This design was run with a modified .lib file in place of the original IHP SG13G2 PDK's. Gate delays, capacitances and power were changed (see the excerpt below), so these are not the results of the original IHP SG13G2. The PDK's .lef, .gds and wire RC files are unchanged.

$ cat config.mk
export PLATFORM = ihp-sg13g2
export DESIGN_NAME = imem_loader
export DESIGN_NICKNAME = d
export VERILOG_FILES = /design/src/rtl/imem_loader_pkg.sv /design/src/rtl/imem_loader_byte_packer.sv /design/src/rtl/imem_loader.sv
export SDC_FILE = /design/constraint.sdc
export NUM_CORES = 1
export LEC_CHECK = 0
export ABC_AREA = 1
export BUFFER_PORTS_ARGS = -buffer_cell sg13g2_buf_2
export CORE_MARGIN = 20
export CORE_UTILIZATION = 55
export DETAILED_ROUTE_END_ITERATION = 16
export LIB_FILES = /design/modified/sg13g2_stdcell_typ_1p20V_25C.lib
export PLACE_DENSITY = 0.85
export SETUP_SLACK_MARGIN = 0.4
export SYNTH_ARGS = -nofsm -noshare
export SYNTH_HDL_FRONTEND = slang
export SYNTH_SLANG_ARGS = --single-unit
$ cat constraint.sdc
create_clock -name clk_i -period 5.95 [get_ports clk_i]
set_clock_uncertainty 0.05 [all_clocks]
set_input_delay 1.785 -clock clk_i [delete_from_list [all_inputs] [get_ports clk_i]]
set_output_delay 1.785 -clock clk_i [all_outputs]
set_load 0.01 [all_outputs]
$ cat src/rtl/imem_loader_pkg.sv
// Shared types and constants for the boot-time instruction memory loader.
package imem_loader_pkg;

    localparam int unsigned BYTES_PER_WORD = 4;
    localparam int unsigned LEN_BYTES      = 2;

    typedef enum logic [2:0] {
        StIdle,
        StLenLo,
        StLenHi,
        StData,
        StWrite,
        StCheck,
        StDone,
        StError
    } state_e;

    // A new session may only begin from a resting state.
    function automatic logic start_allowed(input state_e s);
        return s inside {StIdle, StDone, StError};
    endfunction

endpackage

$ cat src/rtl/imem_loader_byte_packer.sv
// Little-endian byte-to-word packer: bytes shift in from the top so the first byte lands in [7:0].
module byte_packer
    import imem_loader_pkg::*;
(
    input  logic                        clk_i,
    input  logic                        rst_i,
    input  logic                        clr_i,
    input  logic [7:0]                  byte_i,
    input  logic                        valid_i,
    output logic [BYTES_PER_WORD*8-1:0] word_o,
    output logic                        word_full_o
);

    localparam int unsigned WordW = BYTES_PER_WORD * 8;
    localparam int unsigned IdxW  = $clog2(BYTES_PER_WORD);

    logic [IdxW-1:0]  idx_q, idx_d;
    logic [WordW-1:0] word_q, word_d;

    always_comb begin
        idx_d  = idx_q;
        word_d = word_q;
        if (clr_i) begin
            idx_d  = '0;
            word_d = '0;
        end else if (valid_i) begin
            idx_d  = IdxW'(idx_q + 1'b1);
            word_d = {byte_i, word_q[WordW-1:8]};
        end
    end

    always_ff @(posedge clk_i or posedge rst_i) begin
        if (rst_i) begin
            idx_q  <= '0;
            word_q <= '0;
        end else begin
            idx_q  <= idx_d;
            word_q <= word_d;
        end
    end

    assign word_o      = word_q;
    assign word_full_o = valid_i && !clr_i && (idx_q == IdxW'(BYTES_PER_WORD - 1));

endmodule

$ cat src/rtl/imem_loader.sv
// Boot loader: length-prefixed byte stream -> consecutive 32-bit instruction memory writes.
// Optional trailing XOR checksum byte enabled by defining IMEM_LOADER_CHECKSUM_EN.
module imem_loader
    import imem_loader_pkg::*;
#(
    parameter int unsigned WIDTH = 32,
    parameter int unsigned DEPTH = 2048
) (
    input  logic             clk_i,
    input  logic             rst_i,
    input  logic             start_i,
    input  logic [7:0]       rx_data_i,
    input  logic             rx_valid_i,
    output logic             rx_ready_o,
    output logic [WIDTH-1:0] mem_address_o,
    output logic [WIDTH-1:0] mem_wdata_o,
    output logic             mem_we_o,
    output logic             cpu_hold_o,
    output logic             done_o,
    output logic             error_o,
    output logic [15:0]      words_loaded_o
);

    localparam int unsigned LenW  = LEN_BYTES * 8;
    localparam int unsigned WordW = BYTES_PER_WORD * 8;

    state_e           state_q, state_d;
    logic [7:0]       len_lo_q, len_lo_d;
    logic [LenW-1:0]  len_q, len_d;
    logic [WIDTH-1:0] addr_q, addr_d;
    logic [15:0]      words_q, words_d;
    logic             hold_q, hold_d;
    logic             done_q, done_d;
    logic             error_q, error_d;

    logic             xfer;
    logic             data_xfer;
    logic             start_acc;
    logic             word_full;
    logic [WordW-1:0] packed_word;
    logic [LenW-1:0]  len_rx;

    assign rx_ready_o = state_q inside {StLenLo, StLenHi, StData, StCheck};
    assign xfer       = rx_valid_i && rx_ready_o;
    assign data_xfer  = xfer && (state_q == StData);
    assign start_acc  = start_i && start_allowed(state_q);
    assign len_rx     = {rx_data_i, len_lo_q};

    byte_packer u_packer (
        .clk_i       (clk_i),
        .rst_i       (rst_i),
        .clr_i       (start_acc),
        .byte_i      (rx_data_i),
        .valid_i     (data_xfer),
        .word_o      (packed_word),
        .word_full_o (word_full)
    );

`ifdef IMEM_LOADER_CHECKSUM_EN
    logic [7:0] csum_q, csum_d;

    always_comb begin
        csum_d = csum_q;
        if (start_acc) begin
            csum_d = '0;
        end else if (data_xfer) begin
            csum_d = csum_q ^ rx_data_i;
        end
    end

    always_ff @(posedge clk_i or posedge rst_i) begin
        if (rst_i) begin
            csum_q <= '0;
        end else begin
            csum_q <= csum_d;
        end
    end

    localparam state_e StAfterData = StCheck;
`else
    localparam state_e StAfterData = StDone;
`endif

    always_comb begin
        state_d  = state_q;
        len_lo_d = len_lo_q;
        len_d    = len_q;
        addr_d   = addr_q;
        words_d  = words_q;
        hold_d   = hold_q;
        done_d   = 1'b0;
        error_d  = error_q;

        if (start_acc) begin
            state_d = StLenLo;
            addr_d  = '0;
            words_d = '0;
            hold_d  = 1'b1;
            error_d = 1'b0;
        end else begin
            case (state_q)
                StLenLo: begin
                    if (xfer) begin
                        len_lo_d = rx_data_i;
                        state_d  = StLenHi;
                    end
                end
                StLenHi: begin
                    if (xfer) begin
                        len_d = len_rx;
                        if (len_rx == '0) begin
                            state_d = StAfterData;
                        end else if (32'(len_rx) > DEPTH) begin
                            state_d = StError;
                        end else begin
                            state_d = StData;
                        end
                    end
                end
                StData: begin
                    if (word_full) begin
                        state_d = StWrite;
                    end
                end
                StWrite: begin
                    addr_d  = addr_q + WIDTH'(BYTES_PER_WORD);
                    words_d = words_q + 16'd1;
                    if ((words_q + 16'd1) == 16'(len_q)) begin
                        state_d = StAfterData;
                    end else begin
                        state_d = StData;
                    end
                end
`ifdef IMEM_LOADER_CHECKSUM_EN
                StCheck: begin
                    if (xfer) begin
                        state_d = (rx_data_i == csum_q) ? StDone : StError;
                    end
                end
`endif
                default: ;
            endcase
        end

        // done and the cpu_hold release share the DONE entry cycle.
        if (state_d == StDone && state_q != StDone) begin
            done_d = 1'b1;
            hold_d = 1'b0;
        end
        if (state_d == StError && state_q != StError) begin
            error_d = 1'b1;
        end
    end

    always_ff @(posedge clk_i or posedge rst_i) begin
        if (rst_i) begin
            state_q  <= StIdle;
            len_lo_q <= '0;
            len_q    <= '0;
            addr_q   <= '0;
            words_q  <= '0;
            hold_q   <= 1'b1;
            done_q   <= 1'b0;
            error_q  <= 1'b0;
        end else begin
            state_q  <= state_d;
            len_lo_q <= len_lo_d;
            len_q    <= len_d;
            addr_q   <= addr_d;
            words_q  <= words_d;
            hold_q   <= hold_d;
            done_q   <= done_d;
            error_q  <= error_d;
        end
    end

    assign mem_we_o       = (state_q == StWrite);
    assign mem_address_o  = addr_q;
    assign mem_wdata_o    = WIDTH'(packed_word);
    assign cpu_hold_o     = hold_q;
    assign done_o         = done_q;
    assign error_o        = error_q;
    assign words_loaded_o = words_q;

endmodule

$ cat ihp-sg13g2_excerpts/config.mk
# Excerpt of ihp-sg13g2/config.mk
# A value set with ?= is a default, which the design's own settings replace.
export DONT_USE_CELLS += \
sg13g2_lgcp_1 \
sg13g2_sighold \
sg13g2_slgcp_1 \
sg13g2_dfrbp_2
export IO_PLACER_V ?= Metal2
export IO_PLACER_H ?= Metal3
export MIN_ROUTING_LAYER    ?= Metal2
export MAX_ROUTING_LAYER    ?= Metal5
$ cat ihp-sg13g2_excerpts/tech.lef
# Excerpt of ihp-sg13g2/lef/sg13g2_tech.lef
LAYER Metal2
  TYPE ROUTING ;
  DIRECTION VERTICAL ;
  PITCH 0.48 ;
  WIDTH 0.20 ;
END Metal2
LAYER Metal3
  TYPE ROUTING ;
  DIRECTION HORIZONTAL ;
  PITCH 0.42 ;
  WIDTH 0.20 ;
END Metal3
LAYER Metal4
  TYPE ROUTING ;
  DIRECTION VERTICAL ;
  PITCH 0.48 ;
  WIDTH 0.20 ;
END Metal4
LAYER Metal5
  TYPE ROUTING ;
  DIRECTION HORIZONTAL ;
  PITCH 0.42 ;
  WIDTH 0.20 ;
END Metal5
# Excerpt of ihp-sg13g2/lef/sg13g2_stdcell.lef
SITE CoreSite
  CLASS CORE ;
  SIZE 0.48 BY 3.78 ;
END CoreSite
$ cat ihp-sg13g2_excerpts/setRC.tcl
# Excerpt of ihp-sg13g2/setRC.tcl
# Resistance in kohm and capacitance in pF, per um of wire. Final timing uses extracted values instead.
set_layer_rc -layer Metal2 -resistance 2.53519E-03 -capacitance 1.69121E-04
set_layer_rc -layer Metal3 -resistance 1.54329E-03 -capacitance 1.82832E-04
set_layer_rc -layer Metal4 -resistance 6.31424E-04 -capacitance 1.66454E-04
set_layer_rc -layer Metal5 -resistance 6.84051E-04 -capacitance 8.57431E-05
set_wire_rc -signal -resistance 2.07259E-03 -capacitance 1.73072E-04
set_wire_rc -clock -resistance 2.48603E-03 -capacitance 1.44812E-04
$ cat ihp-sg13g2_excerpts/modified/cells.lib
/* modified .lib (not the original values) */
/* Excerpt of the modified library that the flow read. It holds, for a selection of cell families,
   the type with the most instances after synthesis of run 1. It also covers part of the worst setup
   path after synthesis of run 1. Delay tables are given for some arcs of that path, cut to the rows
   and columns near its slews and loads. The other tables are samples, cut to their first index
   points. Everything else is left out. */
/* /design/modified/sg13g2_stdcell_typ_1p20V_25C.lib (modified) */
library (sg13g2_stdcell_typ_1p20V_25C) {
  delay_model : table_lookup;
  capacitive_load_unit (1,pf);
  leakage_power_unit : "1pW";
  time_unit : "1ns";
  voltage_unit : "1V";
  nom_voltage : 1.2;
  power_lut_template (POWER_7x7ds1) {
    variable_1 : input_transition_time;
    variable_2 : total_output_net_capacitance;
  }
  lu_table_template (TIMING_DELAY_7x7ds1) {
    variable_1 : input_net_transition;
    variable_2 : total_output_net_capacitance;
  }
  power_lut_template (passive_POWER_7x1ds1) {
    variable_1 : input_transition_time;
  }
  cell (sg13g2_a21oi_1) {
    area : 9.072;
    cell_leakage_power : 77.8444;
    pin (Y) {
      direction : "output";
      function : "!((A1*A2)+B1)";
      max_capacitance : 0.3;
      timing () {
        related_pin : "A1";
        timing_sense : negative_unate;
        timing_type : combinational;
        cell_rise (TIMING_DELAY_7x7ds1) {
          index_1 ("0.0186, 0.0966, 0.174");
          index_2 ("0.001, 0.0234, 0.039");
          values ( \
            "0.0431574, 0.164407, 0.247237", \
            "0.066836, 0.194269, 0.277489", \
            "0.0797977, 0.219376, 0.303655" \
          );
        }
      }
    }
    pin (A1) {
      direction : "input";
      capacitance : 0.00313448;
    }
    pin (A2) {
      direction : "input";
      capacitance : 0.00317147;
    }
    pin (B1) {
      direction : "input";
      capacitance : 0.00299342;
    }
  }
  cell (sg13g2_and2_1) {
    area : 9.072;
    cell_leakage_power : 103.208;
    pin (X) {
      direction : "output";
      function : "(A*B)";
      max_capacitance : 0.3;
      timing () {
        related_pin : "A";
        timing_sense : positive_unate;
        timing_type : combinational;
        cell_rise (TIMING_DELAY_7x7ds1) {
          index_1 ("0.0186, 0.0966");
          index_2 ("0.001, 0.0234");
          values ( \
            "0.0775681, 0.158046", \
            "0.11523, 0.196847" \
          );
        }
      }
    }
    pin (A) {
      direction : "input";
      capacitance : 0.00200862;
    }
    pin (B) {
      direction : "input";
      capacitance : 0.00200353;
    }
  }
  cell (sg13g2_buf_1) {
    area : 7.2576;
    cell_leakage_power : 100.388;
    pin (X) {
      direction : "output";
      function : "A";
      max_capacitance : 0.3;
      timing () {
        related_pin : "A";
        timing_sense : positive_unate;
        timing_type : combinational;
        cell_rise (TIMING_DELAY_7x7ds1) {
          index_1 ("0.0186, 0.0966, 0.174");
          index_2 ("0.001, 0.0234");
          values ( \
            "0.0417488, 0.0968646", \
            "0.0696984, 0.125352", \
            "0.0871819, 0.143454" \
          );
        }
      }
    }
    pin (A) {
      direction : "input";
      capacitance : 0.00194652;
    }
  }
  cell (sg13g2_dfrbpq_1) {
    area : 48.9888;
    cell_leakage_power : 265.468;
    pin (Q) {
      direction : "output";
      function : "IQ";
      max_capacitance : 0.3;
      timing () {
        related_pin : "CLK";
        timing_sense : non_unate;
        timing_type : rising_edge;
        cell_rise (TIMING_DELAY_7x7ds1) {
          index_1 ("0.0186, 0.0966, 0.174");
          index_2 ("0.001, 0.0234");
          values ( \
            "0.161001, 0.228203", \
            "0.199699, 0.267493", \
            "0.226139, 0.293807" \
          );
        }
      }
    }
    pin (CLK) {
      direction : "input";
      capacitance : 0.00299125;
      internal_power () {
        rise_power (passive_POWER_7x1ds1) {
          index_1 ("0.0186, 0.0966");
          values ( \
            "0.00640714, 0.00618309" \
          );
        }
      }
    }
    pin (D) {
      direction : "input";
      capacitance : 0.00153319;
    }
    pin (RESET_B) {
      direction : "input";
      capacitance : 0.00549359;
    }
    ff (IQ,IQN) {
      clear : "RESET_B'";
      clocked_on : "CLK";
      next_state : "D";
    }
  }
  cell (sg13g2_inv_1) {
    area : 5.4432;
    cell_leakage_power : 47.8824;
    pin (Y) {
      direction : "output";
      function : "!(A)";
      max_capacitance : 0.3;
      timing () {
        related_pin : "A";
        timing_sense : negative_unate;
        timing_type : combinational;
        cell_fall (TIMING_DELAY_7x7ds1) {
          index_1 ("0.0186, 0.0966");
          index_2 ("0.001, 0.0234");
          values ( \
            "0.0198838, 0.0721482", \
            "0.0396842, 0.11785" \
          );
        }
      }
    }
    pin (A) {
      direction : "input";
      capacitance : 0.00246601;
    }
  }
  cell (sg13g2_mux2_1) {
    area : 18.144;
    cell_leakage_power : 130.56;
    pin (X) {
      direction : "output";
      function : "(!S*A0)+(S*A1)";
      max_capacitance : 0.3;
      timing () {
        related_pin : "A0";
        timing_sense : positive_unate;
        timing_type : combinational;
        cell_rise (TIMING_DELAY_7x7ds1) {
          index_1 ("0.0186, 0.0966, 0.174");
          index_2 ("0.001, 0.0234");
          values ( \
            "0.0816506, 0.154637", \
            "0.118354, 0.191684", \
            "0.14333, 0.217583" \
          );
        }
      }
    }
    pin (A0) {
      direction : "input";
      capacitance : 0.00316983;
    }
    pin (A1) {
      direction : "input";
      capacitance : 0.00328846;
    }
    pin (S) {
      direction : "input";
      capacitance : 0.00575735;
    }
  }
  cell (sg13g2_nand2_1) {
    area : 7.2576;
    cell_leakage_power : 44.6851;
    pin (Y) {
      direction : "output";
      function : "!(A*B)";
      max_capacitance : 0.3;
      timing () {
        related_pin : "A";
        timing_sense : negative_unate;
        timing_type : combinational;
        cell_fall (TIMING_DELAY_7x7ds1) {
          index_1 ("0.0186, 0.0966, 0.174");
          index_2 ("0.001, 0.0234");
          values ( \
            "0.0268329, 0.110486", \
            "0.0471088, 0.147383", \
            "0.0585377, 0.179066" \
          );
        }
      }
      internal_power () {
        related_pin : "B";
        rise_power (POWER_7x7ds1) {
          index_1 ("0.0186, 0.0966");
          index_2 ("0.001, 0.0234");
          values ( \
            "0.00168797, 0.00181564", \
            "0.00155596, 0.00169785" \
          );
        }
      }
    }
    pin (A) {
      direction : "input";
      capacitance : 0.00291479;
    }
    pin (B) {
      direction : "input";
      capacitance : 0.0030079;
    }
  }
  cell (sg13g2_nor2_1) {
    area : 7.2576;
    cell_leakage_power : 76.2896;
    pin (Y) {
      direction : "output";
      function : "!(A+B)";
      max_capacitance : 0.3;
      timing () {
        related_pin : "A";
        timing_sense : negative_unate;
        timing_type : combinational;
        cell_rise (TIMING_DELAY_7x7ds1) {
          index_1 ("0.0186, 0.0966");
          index_2 ("0.001, 0.0234, 0.039");
          values ( \
            "0.0360752, 0.148709, 0.225919", \
            "0.0564251, 0.175474, 0.252944" \
          );
        }
      }
    }
    pin (A) {
      direction : "input";
      capacitance : 0.00307109;
    }
    pin (B) {
      direction : "input";
      capacitance : 0.00294825;
    }
  }
  cell (sg13g2_nor2b_1) {
    area : 9.072;
    pin (Y) {
      direction : "output";
      function : "!(A+!B_N)";
      max_capacitance : 0.3;
      timing () {
        related_pin : "A";
        timing_sense : negative_unate;
        timing_type : combinational;
        cell_rise (TIMING_DELAY_7x7ds1) {
          index_1 ("0.0186, 0.0966");
          index_2 ("0.001, 0.0234");
          values ( \
            "0.0303769, 0.144556", \
            "0.0500985, 0.17489" \
          );
        }
      }
    }
    pin (A) {
      direction : "input";
      capacitance : 0.00295271;
    }
    pin (B_N) {
      direction : "input";
      capacitance : 0.00228859;
    }
  }
  cell (sg13g2_nor4_1) {
    area : 10.8864;
    pin (Y) {
      direction : "output";
      function : "!(A+B+C+D)";
      max_capacitance : 0.3;
      timing () {
        related_pin : "B";
        timing_sense : negative_unate;
        timing_type : combinational;
        cell_rise (TIMING_DELAY_7x7ds1) {
          index_1 ("0.0186, 0.0966");
          index_2 ("0.001, 0.0234");
          values ( \
            "0.0954368, 0.324922", \
            "0.11699, 0.347532" \
          );
        }
      }
    }
    pin (A) {
      direction : "input";
      capacitance : 0.00301662;
    }
    pin (B) {
      direction : "input";
      capacitance : 0.00303303;
    }
    pin (C) {
      direction : "input";
      capacitance : 0.00300205;
    }
    pin (D) {
      direction : "input";
      capacitance : 0.00286092;
    }
  }
  cell (sg13g2_o21ai_1) {
    area : 9.072;
    cell_leakage_power : 74.7176;
    pin (Y) {
      direction : "output";
      function : "!((A1+A2)*B1)";
      max_capacitance : 0.3;
      timing () {
        related_pin : "A1";
        timing_sense : negative_unate;
        timing_type : combinational;
        cell_rise (TIMING_DELAY_7x7ds1) {
          index_1 ("0.0186, 0.0966, 0.174");
          index_2 ("0.001, 0.0234, 0.039");
          values ( \
            "0.0761993, 0.254935, 0.377322", \
            "0.108697, 0.291876, 0.414586", \
            "0.129828, 0.323492, 0.446651" \
          );
        }
      }
      internal_power () {
        related_pin : "B1";
        rise_power (POWER_7x7ds1) {
          index_1 ("0.0186, 0.0966");
          index_2 ("0.001, 0.0234");
          values ( \
            "0.00112199, 0.00146223", \
            "0.00102038, 0.00130586" \
          );
        }
      }
    }
    pin (A1) {
      direction : "input";
      capacitance : 0.0030344;
    }
    pin (A2) {
      direction : "input";
      capacitance : 0.00300654;
    }
    pin (B1) {
      direction : "input";
      capacitance : 0.00288867;
    }
  }
  cell (sg13g2_tielo) {
    area : 7.2576;
    cell_leakage_power : 30.6594;
    pin (L_LO) {
      direction : "output";
      function : "0";
    }
  }
  cell (sg13g2_xnor2_1) {
    area : 14.5152;
    cell_leakage_power : 118.808;
    pin (Y) {
      direction : "output";
      function : "!(A^B)";
      max_capacitance : 0.3;
      timing () {
        related_pin : "A";
        timing_sense : non_unate;
        timing_type : combinational;
        cell_rise (TIMING_DELAY_7x7ds1) {
          index_1 ("0.0186, 0.0966");
          index_2 ("0.001, 0.0234, 0.039");
          values ( \
            "0.0407971, 0.139811, 0.20726", \
            "0.0614534, 0.163937, 0.231659" \
          );
        }
      }
    }
    pin (A) {
      direction : "input";
      capacitance : 0.00427256;
    }
    pin (B) {
      direction : "input";
      capacitance : 0.00386712;
    }
  }
}
The following results are with the modified .lib, not the original.
# Word-level counts from Yosys, hierarchy flattened
# Index checks and enable logic that the tools add are counted.
totals:
  reg_bits: 112
  latch_bits: 0
  ram_bits: 0
  mem_bits_ro: 0
  inputBits: 12
  output_inout_bits: 85
  wordCells: 67
  n_memories: 0
classes:
  add_sub_neg: 3
  n_mul: 0
  div: 0
  n_lt_le_gt_ge: 1
  eq_ne: 13
  shifts: 0
  n_mux: 21
  n_bitwise: 1
  reduce_logical: 18
ops:
  columns: ["operator", "count"]
  rows:
  - ["two-way mux 32 bit", 4]
  - ["adder 32 x 3 -> 32 bit (second input constant)", 1]
  - ["two-way mux 16 bit", 2]
  - ["two-way mux 3 bit", 7]
  - ["equality test 3 bit (second input constant)", 6]
  - ["adder 16 x 1 -> 16 bit (second input constant)", 1]
  - ["equality test 16 bit", 1]
  - ["> comparator 16 x 12 -> 1 bit (second input constant)", 1]
  - ["logical NOT 16 bit", 1]
  - ["one-hot mux 3 bit (4 select lines)", 1]
  - ["nonzero test 2 bit", 4]
  - ["logical AND 1 bit", 7]
  - ["equality test 3 x 2 -> 1 bit (second input constant)", 2]
  - ["inequality test 3 bit (second input constant)", 2]
  - ["AND reduction 3 bit", 2]
  - ["two-way mux 1 bit", 5]
  - ["two-way mux 2 bit", 2]
  - ["nonzero test 4 bit", 1]
  - ["equality test 3 x 1 -> 1 bit (second input constant)", 1]
  - ["logical NOT 3 bit", 1]
  - ["nonzero test 3 bit", 1]
  - ["adder 2 x 1 -> 2 bit (second input constant)", 1]
  - ["equality test 2 bit (second input constant)", 1]
  - ["logical NOT 1 bit", 1]
  - ["NOT 1 bit", 1]

# Logic depth before layout (Yosys ltp)
# Gate-level depths: netlist of run 1.
logic_depth:
  depth_word: 12
  depth_mapped: 21
  depth_no_buf: 20

# By module
# From an unflattened synthesis of run 1, not the netlist that was laid out.
unflattened:
  cells_unflattened: 591
  area_unflattened_um2: 9563.7
modules_own_cells:
  columns: ["mod", "n_inst", "cells_each", "area_per_inst_um2", "seq_area_each_um2"]
  rows:
  - ["imem_loader", 1, 440, 6938.2, 3723.1]
  - ["byte_packer", 1, 151, 2625.4, 1665.6]

# Least setup slack after synthesis of run 1
# OpenSTA, ideal clock, no wires.
synth_path:
  path_kind: "input port to flip-flop"
  from: "input port rx_valid_i"
  to: "register error_q (netlist: error_o)"
  setup_ps: 121
  t_arrival_ps: 2572
  t_required_ps: 5779
  path_slack_ps: 3206
  cell_stages: 11
  n_path_buf: 0
  path_cell_list: "inv_1 nor2_1 inv_1 nor2b_1 and2_1 nor2_1 nor4_1 nor2b_1 nor2b_1 nand2_1 nand2_1"
synth_between:
  elab_chain_cells: 10
  word_cells_on_any_way: 13
  cone_classes: "1 x eq/ne; 6 x mux; 6 x reduce/logical"
synth_rtl:
  columns: ["item", "line_no", "text"]
  rows:
  - ["start: declaration", "imem_loader.sv:13", "input logic rx_valid_i,"]
  - ["logical AND 1 bit (*)", "imem_loader.sv:44", "assign xfer = rx_valid_i && rx_ready_o;"]
  - ["logical AND 1 bit", "imem_loader.sv:45", "assign data_xfer = xfer && (state_q == StData);"]
  - ["logical AND 1 bit (2 in a row)", "imem_loader_byte_packer.sv:43", "assign word_full_o = valid_i && !clr_i && (idx_q == IdxW'(BYTES_PER_WORD - 1));"]
  - ["two-way mux 3 bit", "imem_loader.sv:121", "if (word_full) begin"]
  - ["one-hot mux 3 bit (4 select lines) (*)", "imem_loader.sv:101", "case (state_q)"]
  - ["two-way mux 3 bit (*)", "imem_loader.sv:94", "if (start_acc) begin"]
  - ["equality test 3 bit (*)", "imem_loader.sv:150", "if (state_d == StError && state_q != StError) begin"]
  - ["logical AND 1 bit (*)", "imem_loader.sv:150", null]
  - ["two-way mux 1 bit / nonzero test 2 bit (equally long branches)", null, null]
  - ["end signal: assignment", "imem_loader.sv:173", "error_q <= error_d;"]
  - ["end: declaration", "imem_loader.sv:34", "logic error_q, error_d;"]
# Every way passes the cells marked *; elsewhere a longest branch is shown, timed or not.
# A chain may end at the register's enable or synchronous reset.

# The excerpt's cells in the synthesized netlist of run 1
synth_cell_usage:
  columns: ["cell", "count", "total_area_um2"]
  rows:
  - ["dfrbpq_1", 110, 5388.8]
  - ["nand2_1", 80, 580.6]
  - ["inv_1", 71, 386.5]
  - ["o21ai_1", 67, 607.8]
  - ["nor2_1", 65, 471.7]
  - ["a21oi_1", 25, 226.8]
  - ["xnor2_1", 23, 333.8]
  - ["buf_1", 23, 166.9]
  - ["nor2b_1", 17, 154.2]
  - ["mux2_1", 7, 127.0]
  - ["nor4_1", 7, 76.2]
  - ["and2_1", 2, 18.1]
  - ["tielo", 1, 7.3]
  - ["types not in the excerpt (15)", 88, 912.6]
  - ["all cells", 586, 9458.4]

# Slew, load and delay along the worst setup path after synthesis of run 1
# OpenSTA, ideal clock, no wires.
synth_launch:
  path_kind: "input port to flip-flop"
  input_arrival_ns: 1.7850
synth_path_arcs:
  columns: ["cell", "pins", "edge_in_out", "input_slew_ns", "output_load_pF", "arc_delay_ns", "t_out_ns"]
  rows:
  - ["inv_1", "A->Y", "rise->fall", 0.0000, 0.0060, 0.0254, 1.8104]
  - ["nor2_1", "A->Y", "fall->rise", 0.0213, 0.0104, 0.0841, 1.8945]
  - ["inv_1", "A->Y", "rise->fall", 0.0921, 0.0058, 0.0549, 1.9494]
  - ["nor2b_1", "A->Y", "fall->rise", 0.0378, 0.0081, 0.0721, 2.0215]
  - ["and2_1", "A->X", "rise->rise", 0.0752, 0.0090, 0.1341, 2.1556]
  - ["nor2_1", "B->Y", "rise->fall", 0.0598, 0.0059, 0.0407, 2.1963]
  - ["nor4_1", "B->Y", "fall->rise", 0.0287, 0.0083, 0.1734, 2.3697]
  - ["nor2b_1", "B_N->Y", "rise->rise", 0.1716, 0.0030, 0.1189, 2.4886]
  - ["nor2b_1", "A->Y", "rise->fall", 0.0395, 0.0029, 0.0279, 2.5164]
  - ["nand2_1", "A->Y", "fall->rise", 0.0204, 0.0030, 0.0257, 2.5421]
  - ["nand2_1", "A->Y", "rise->fall", 0.0241, 0.0015, 0.0303, 2.5724]
synth_path_end:
  t_arrival_ns: 2.5724
  t_required_ns: 5.7786
  path_slack_ns: 3.2061

The following results are with the modified .lib, not the original.
==> impl_metrics.py, run 1 <==
metrics = {
    "run_status": {
        "run_status": "complete, but fails checks",
        "violations": "fanout limit",
    },
    "sta": {
        "fin_crit_sh_pct": 47.7,
        "drv_slew": 0,
        "rsz0062_at_grt": "false",
        "setup_tns_ns": 0,
        "tightest_slew_ns": 0.242,
        "max_freq_ghz": 0.352,
        "drv_fanout": 1,
        "setup_violations": 0,
        "slew-limit-headroom_pct": 90.3,
        "fin_hold_ws_ns": 0.246,
        "setup_slack_ns": 3.11,
        "hold_viol": 0,
        "layout_min_cycle_time_ns": 2.84,
    },
    "synthesis": {
        "synth_area_mm2": 0.00946,
        "ys_types": 28,
        "yosys_warnings": 1,
        "syn_inst": 586,
        "postSynthAreaPerCell_um2": 16.1,
        "synth_seq_area_share_pct": 57.0,
        "synth_seq_cells": 110,
    },
    "setup_path": {
        "slowest_delay_ns": 0.19,
        "path_cells": "buf_2 -> inv_1 -> buf_1 -> buf_1 -> buf_1 -> buf_1 -> buf_1",
        "crit_arrival_ns": 2.88,
        "reg2reg_setup_slack_ns": 4.00,
        "crit_fanout": 8,
        "path_common_cell": "buf_1",
        "cp.required_ns": 6.00,
        "endpoint_kind": "async pin",
        "r2r-end": "cpu_hold_o",
        "critPathSlowestCell": "buf_1",
        "critPathTopFamily": "buffers and inverters",
        "start_kind": "primary input",
        "timing.critical_path.buf_inv": 7,
        "reg2reg_depth": 15,
        "timing.rr.start": "words_loaded_o[0]",
        "crit_path_start": "rst_i",
        "critPathKind": "in2async",
    },
    "clock_tree": {
        "ctsResizeCount": 0,
        "cts_hold_buf": 0,
        "cts_max_path_buffers": 2,
        "cts_tree": "built",
        "path_clk_slew_ns": 0.03,
        "root_buffer": "buf_4",
        "cts_sinks": 110,
        "clock_latency_ns": 0.27,
        "cts_made_buffers": 17,
        "h-tree-depth": 4,
        "post-cts-setup-buffer-count": 0,
    },
    "final_layout": {
        "stdcell_count": 722,
        "area_growth_pct": 15.1,
        "regArea_mm2": 0.00539,
        "drive_gt1_share_pct": 17.5,
        "antenna_cells_inserted": 0,
        "nets": 734,
        "multi_input_area_mm2": 0.00347,
        "fillers": 777,
    },
    "die": {
        "initial_core_util_pct": 58.1,
        "ios": 97,
        "die_h_um": 171,
        "nWellTaps": 0,
        "core_area_mm2": 0.0163,
        "die_w_um": 171,
        "die_area_mm2": 0.0293,
        "rows": 33,
    },
    "hold_path": {
        "hold_path.class": "reg2reg",
        "hp-start": "error_o",
        "holdPathStages": 2,
        "min_to": "error_o",
    },
    "global_route": {
        "grt_start_max_net_pins": 17,
        "track_usage_pct": 8.23,
        "gr-total-overflow": 0,
        "grt_pass1_vias": 4328,
        "grt_pass1_wl_um": 27300,
        "antenna_found_initial": 0,
    },
    "drt": {
        "first_iter_violations": 218,
        "vias": 4323,
        "ant_nets": 0,
        "dr.pass1.iters": 4,
        "vias_per_cell": 5.99,
        "drc_errors": 0,
        "routed_wl_um": 17500,
        "wl_per_cell_um": 24.2,
    },
    "place": {
        "finalWeightedCongestion": 0.567,
        "hpwl_um": 14200,
        "portBuffers": 94,
        "place_inst": 703,
        "place_ws_ns": 2.82,
    },
    "job": {
        "drv_cap": 0,
    },
    "pwr": {
        "leakage_nw": 235,
        "ir_drop_mv": 2.75,
        "powerDensity_mw_per_mm2": 148,
    },
}
metrics by stage:
stage | area [um^2] | power [mW] | utilization, %
detailed placement | 10500 | 1.26 | 64.2
finish | 10900 | 1.62 | 66.8
floorplan | 9470 | 1.08 | -
global route | 10900 | 1.72 | 66.8
global placement | 10500 | 1.23 | 64.2
CTS | 10900 | 1.63 | 66.8
flip-flops by register name, indices dropped and copies added, names as in the netlist:
signal	count
error_o	1
state_q	3
words_loaded_o	16
u_packer.idx_q	2
cpu_hold_o	1
done_o	1
len_q	16
u_packer.word_o	32
len_lo_q	8
mem_address_o	30
cells in the mapped netlist:
cell | n | share of area (%)
nor2_1 | 65 | 5.0
nand4_1 | 3 | 0.35
o21ai_1 | 67 | 6.4
nand2b_1 | 1 | 0.096
nor3_1 | 32 | 3.1
and2_1 | 2 | 0.19
inv_2 | 2 | 0.15
inv_1 | 71 | 4.1
dfrbpq_1 | 110 | 57
nor2b_1 | 17 | 1.6
nor2b_2 | 2 | 0.27
nand2_2 | 4 | 0.46
nor2_2 | 2 | 0.23
mux2_1 | 7 | 1.3
xor2_1 | 7 | 1.1
nand3b_1 | 3 | 0.40
a21oi_1 | 25 | 2.4
a21o_1 | 1 | 0.13
and3_1 | 1 | 0.13
buf_8 | 1 | 0.25
xnor2_1 | 23 | 3.5
nor4_1 | 7 | 0.81
nand2_1 | 80 | 6.1
buf_1 | 23 | 1.8
tielo | 1 | 0.077
a22oi_1 | 1 | 0.11
nand3_1 | 25 | 2.4
nor3_2 | 3 | 0.52
placed cells by master (no fill, tap or decap), drive strengths merged:
cell type,Yosys,final
xor2,7,7
a22oi,1,1
tielo,1,2
nand3b,3,3
nand4,3,3
buf,24,159
and2,2,2
nor2b,19,19
nor2,67,67
mux2,7,7
nand3,25,25
o21ai,67,67
inv,73,73
and3,1,1
nand2,84,84
nand2b,1,1
nor3,35,35
a21o,1,1
xnor2,23,23
dfrbpq,110,110
nor4,7,7
a21oi,25,25
where the power goes:
part	internal [mW]	switching, mW
logic	0.154	0.278
clock network	0.197	0.166
registers	0.736	0.0846
cells by family (layout without fill, tap and decap cells):
family	count (synthesis)	after routing	synth area share, %
other	1	2	0.0767
XOR/XNOR	30	30	4.60
flip-flops	110	110	57.0
AO/OA/AOI/OAI	94	94	9.07
buffers and inverters	97	232	6.25
multiplexers	7	7	1.34
AND/OR/NAND/NOR	247	247	21.7
cell type report:
type	count	area share (%)
Clock buffer	19	3.87
Timing Repair Buffer	140	10.9
Sequential cell	110	49.5
Tie cell	2	0.133
Inverter	73	3.68
Multi-Input combinational cell	378	31.9
worst reg2reg max path, delay by kind of cell, from the launching register on:
kind | cells | stage delay [ns]
xor gates and xnor gates | 2 | 0.26
and+or+nand+nor | 12 | 1.24
DFF | 1 | 0.26
buffers and inverters | 1 | 0.05
worst max path at each step:
stage | endpoint | slack (ns) | cells past startpoint
floorplan | cpu_hold_o | 1.85 | 1
global placement | words_loaded_o[3] | 2.86 | 7
detailed placement | words_loaded_o[2] | 2.82 | 7
CTS | words_loaded_o[2] | 3.11 | 7
global route | words_loaded_o[2] | 3.00 | 7
finish | words_loaded_o[2] | 3.11 | 7
layer usage:
layer   track usage, %  up-vias  routed length, um
Metal1               -     2240                  -
Metal2            20.4     1971               8850
Metal3            13.3      112               7970
Metal4          0.0942        0                659
Metal5               0        -                  0
No activity file was read; power rests on OpenSTA's default activity.
==> inputs of run 2 (changes only) <==
--- a/config.mk
+++ b/config.mk
@@ -5,7 +5,7 @@
 export SDC_FILE = /design/constraint.sdc
 export NUM_CORES = 1
 export LEC_CHECK = 0
-export ABC_AREA = 1
+export ABC_AREA = 0
 export BUFFER_PORTS_ARGS = -buffer_cell sg13g2_buf_2
 export CORE_MARGIN = 20
 export CORE_UTILIZATION = 55
==> constraint.sdc (replaced) <==
create_clock -name clk_i -period 2.71 [get_ports clk_i]
set_clock_uncertainty 0.05 [all_clocks]
set_input_delay 0.813 -clock clk_i [delete_from_list [all_inputs] [get_ports clk_i]]
set_output_delay 0.813 -clock clk_i [all_outputs]
set_load 0.01 [all_outputs]
The following results are with the modified .lib, not the original.
==> impl_metrics.py, run 2 <==
metrics = {
    "die": {
        "ios": 97,
        "initial_core_util_pct": 57.0,
        "rows": 35,
        "die_area_mm2": 0.0313,
        "die_h_um": 177,
        "die_w_um": 177,
        "core_area_mm2": 0.0181,
        "nWellTaps": 0,
    },
    "setup_path": {
        "timing.rr.start": "words_loaded_o[6]",
        "path_common_cell": "nand4_1",
        "cp.required_ns": 2.80,
        "reg2reg_setup_slack_ns": 0.72,
        "crit_arrival_ns": 2.08,
        "crit_fanout": 8,
        "slowest_delay_ns": 0.38,
        "reg2reg_depth": 7,
        "start_kind": "flip-flop",
        "crit_path_start": "words_loaded_o[6]",
        "path_cells": "nand4_1 -> nor4_1 -> mux2_2 -> nor4_2 -> nand4_1 -> a221oi_1 -> a21o_1",
        "critPathKind": "reg2reg",
        "r2r-end": "cpu_hold_o",
        "endpoint_kind": "flip-flop",
        "worstSetupEndpoint": "cpu_hold_o",
        "critPathSlowestCell": "nor4_1",
    },
    "pwr": {
        "clock_power_share_pct": 23.1,
        "sequentialPowerShare_pct": 50.7,
        "powerDensity_mw_per_mm2": 306,
        "p_int_mw": 2.36,
        "leakage_nw": 272,
        "power.switching_mw": 1.14,
        "combinationalPowerShare_pct": 26.2,
        "p_sw_share_pct": 32.6,
        "ir_drop_mv": 4.18,
    },
    "drt": {
        "ant_nets": 0,
        "routed-wl-metal4_um": 851,
        "dr.pass1.iters": 4,
        "drc_errors": 0,
        "wl_metal3_um": 8190,
        "routed_wl_um": 20000,
        "first_iter_violations": 247,
        "wl_per_cell_um": 27.9,
        "top_layer": "Metal5",
        "metal2_length_um": 11000,
        "vias": 4628,
        "vias_per_cell": 6.45,
    },
    "synthesis": {
        "synth_seq_area_share_pct": 52.2,
        "synth_area_mm2": 0.0103,
        "synth-main-ff-cell": "dfrbpq_1",
        "synth.area.top_cells": "dfrbpq_1, nand2_1, a21oi_1",
        "synth_top_cell_by_area": "dfrbpq_1",
        "synthTopCellsByCount": "dfrbpq_1, nand2_1, a21oi_1, nor2_1, buf_1",
        "synth_top_area_share_pct": 52.2,
        "ys_types": 34,
        "syn_inst": 595,
        "yosys_warnings": 1,
        "yosysMostFrequentCell": "dfrbpq_1",
        "synth_seq_cells": 110,
        "postSynthAreaPerCell_um2": 17.4,
    },
    "clock_tree": {
        "path_clk_slew_ns": 0.03,
        "ctsResizeCount": 0,
        "cts_made_buffers": 17,
        "cts_tree": "built",
        "cts_max_path_buffers": 2,
        "post-cts-setup-buffer-count": 0,
        "clock_latency_ns": 0.26,
        "root_buffer": "buf_4",
        "cts_sinks": 110,
        "h-tree-depth": 4,
        "cts_hold_buf": 0,
    },
    "sta": {
        "slew-limit-headroom_pct": 82.4,
        "setup_tns_ns": 0,
        "tightest_slew_ns": 0.440,
        "drv_fanout": 1,
        "max_freq_ghz": 0.503,
        "setup_violations": 0,
        "hold_viol": 0,
        "drv_slew": 0,
        "setup_slack_ns": 0.724,
        "layout_min_cycle_time_ns": 1.99,
        "fin_crit_sh_pct": 73.3,
        "rsz0062_at_grt": "false",
        "fin_hold_ws_ns": 0.246,
    },
    "place": {
        "place_ws_ns": 0.628,
        "portBuffers": 94,
        "finalWeightedCongestion": 0.525,
        "hpwl_um": 15600,
    },
    "final_layout": {
        "largest_register_ffs": 32,
        "nets": 729,
        "fillers": 919,
        "utilization_pct": 63.3,
        "area_growth_pct": 11.0,
        "drive_gt1_share_pct": 16.7,
        "layout_commonest_cell": "dfrbpq_1",
        "layout_common_cells": "dfrbpq_1, buf_2, nand2_1",
        "antenna_cells_inserted": 0,
    },
    "job": {
        "drv_cap": 0,
    },
    "global_route": {
        "gr-total-overflow": 0,
        "grt_pass1_vias": 4640,
        "track_usage_pct": 8.63,
        "grt_pass1_wl_um": 31300,
        "antenna_found_initial": 0,
        "grt_start_max_net_pins": 17,
    },
    "run_status": {
        "violations": "fanout limit",
        "run_status": "complete, but fails checks",
    },
    "hold_path": {
        "hold_path.class": "reg2reg",
    },
}
## run 2: worst max-delay path: cells and delay by family (launching register included)
| family | cells | cell delay, ns |
|---|---|---|
| multiplexers | 1 | 0.28 |
| flip-flops | 1 | 0.27 |
| AND/OR/NAND/NOR | 4 | 0.97 |
| AO/OA/AOI/OAI | 2 | 0.30 |
## run 2: worst min path at each step
stage / endpoint / startpoint / depth (start not counted)
after floorplan: len_q[3] / len_lo_q[3] / 2
after global placement: u_packer.word_o[4] / u_packer.word_o[4] / 2
after detailed placement: u_packer.word_o[0] / u_packer.word_o[0] / 2
after CTS: u_packer.word_o[0] / u_packer.word_o[0] / 2
after global routing: u_packer.word_o[3] / u_packer.word_o[3] / 2
final: u_packer.word_o[4] / u_packer.word_o[4] / 2
## run 2: power groups by stage
| stage | clock network [mW] | logic (mW) | registers [mW] |
|---|---|---|---|
| 2_1_floorplan | 0 | 0.585 | 1.75 |
| 3_3_place_gp | 0 | 0.871 | 1.77 |
| 3_5_place_dp | 0 | 0.908 | 1.78 |
| 4_1_cts | 0.823 | 0.922 | 1.77 |
| 5_1_grt | 0.872 | 1.03 | 1.80 |
| 6_report | 0.808 | 0.919 | 1.78 |
## run 2: cell families (layout without fill, tap and decap cells)
family	after synthesis	count (layout)	synth area share, %
flip-flops	110	110	52.2
AO/OA/AOI/OAI	95	95	8.79
XOR/XNOR	45	45	6.33
other	1	2	0.0703
buffers and inverters	65	186	6.27
AND/OR/NAND/NOR	252	252	21.6
multiplexers	27	27	4.76
## run 2: area by class of cell
cell class / instances / area, um^2 / area share [%]
Inverter: 16 / 88.9 / 0.776
Sequential cell: 110 / 5390 / 47.0
Clock buffer: 19 / 421 / 3.67
Timing Repair Buffer: 151 / 1270 / 11.1
Multi-Input combinational cell: 419 / 4280 / 37.3
Tie cell: 2 / 14.5 / 0.127
## run 2: metal layers
layer / track usage (%) / up-vias
Metal4: 0.102 / 3
Metal3: 12.6 / 146
Metal5: 0 / -
Metal2: 23.2 / 2126
Metal1: - / 2353
## run 2: stage by stage
stage                     instance area, um^2  power [mW]  cells
after floorplan                         10300        2.33    596
after global placement                  11000        2.64    698
after detailed placement                11000        2.69    698
after CTS                               11500        3.52    717
after global routing                    11500        3.71    717
final                                   11500        3.50    717
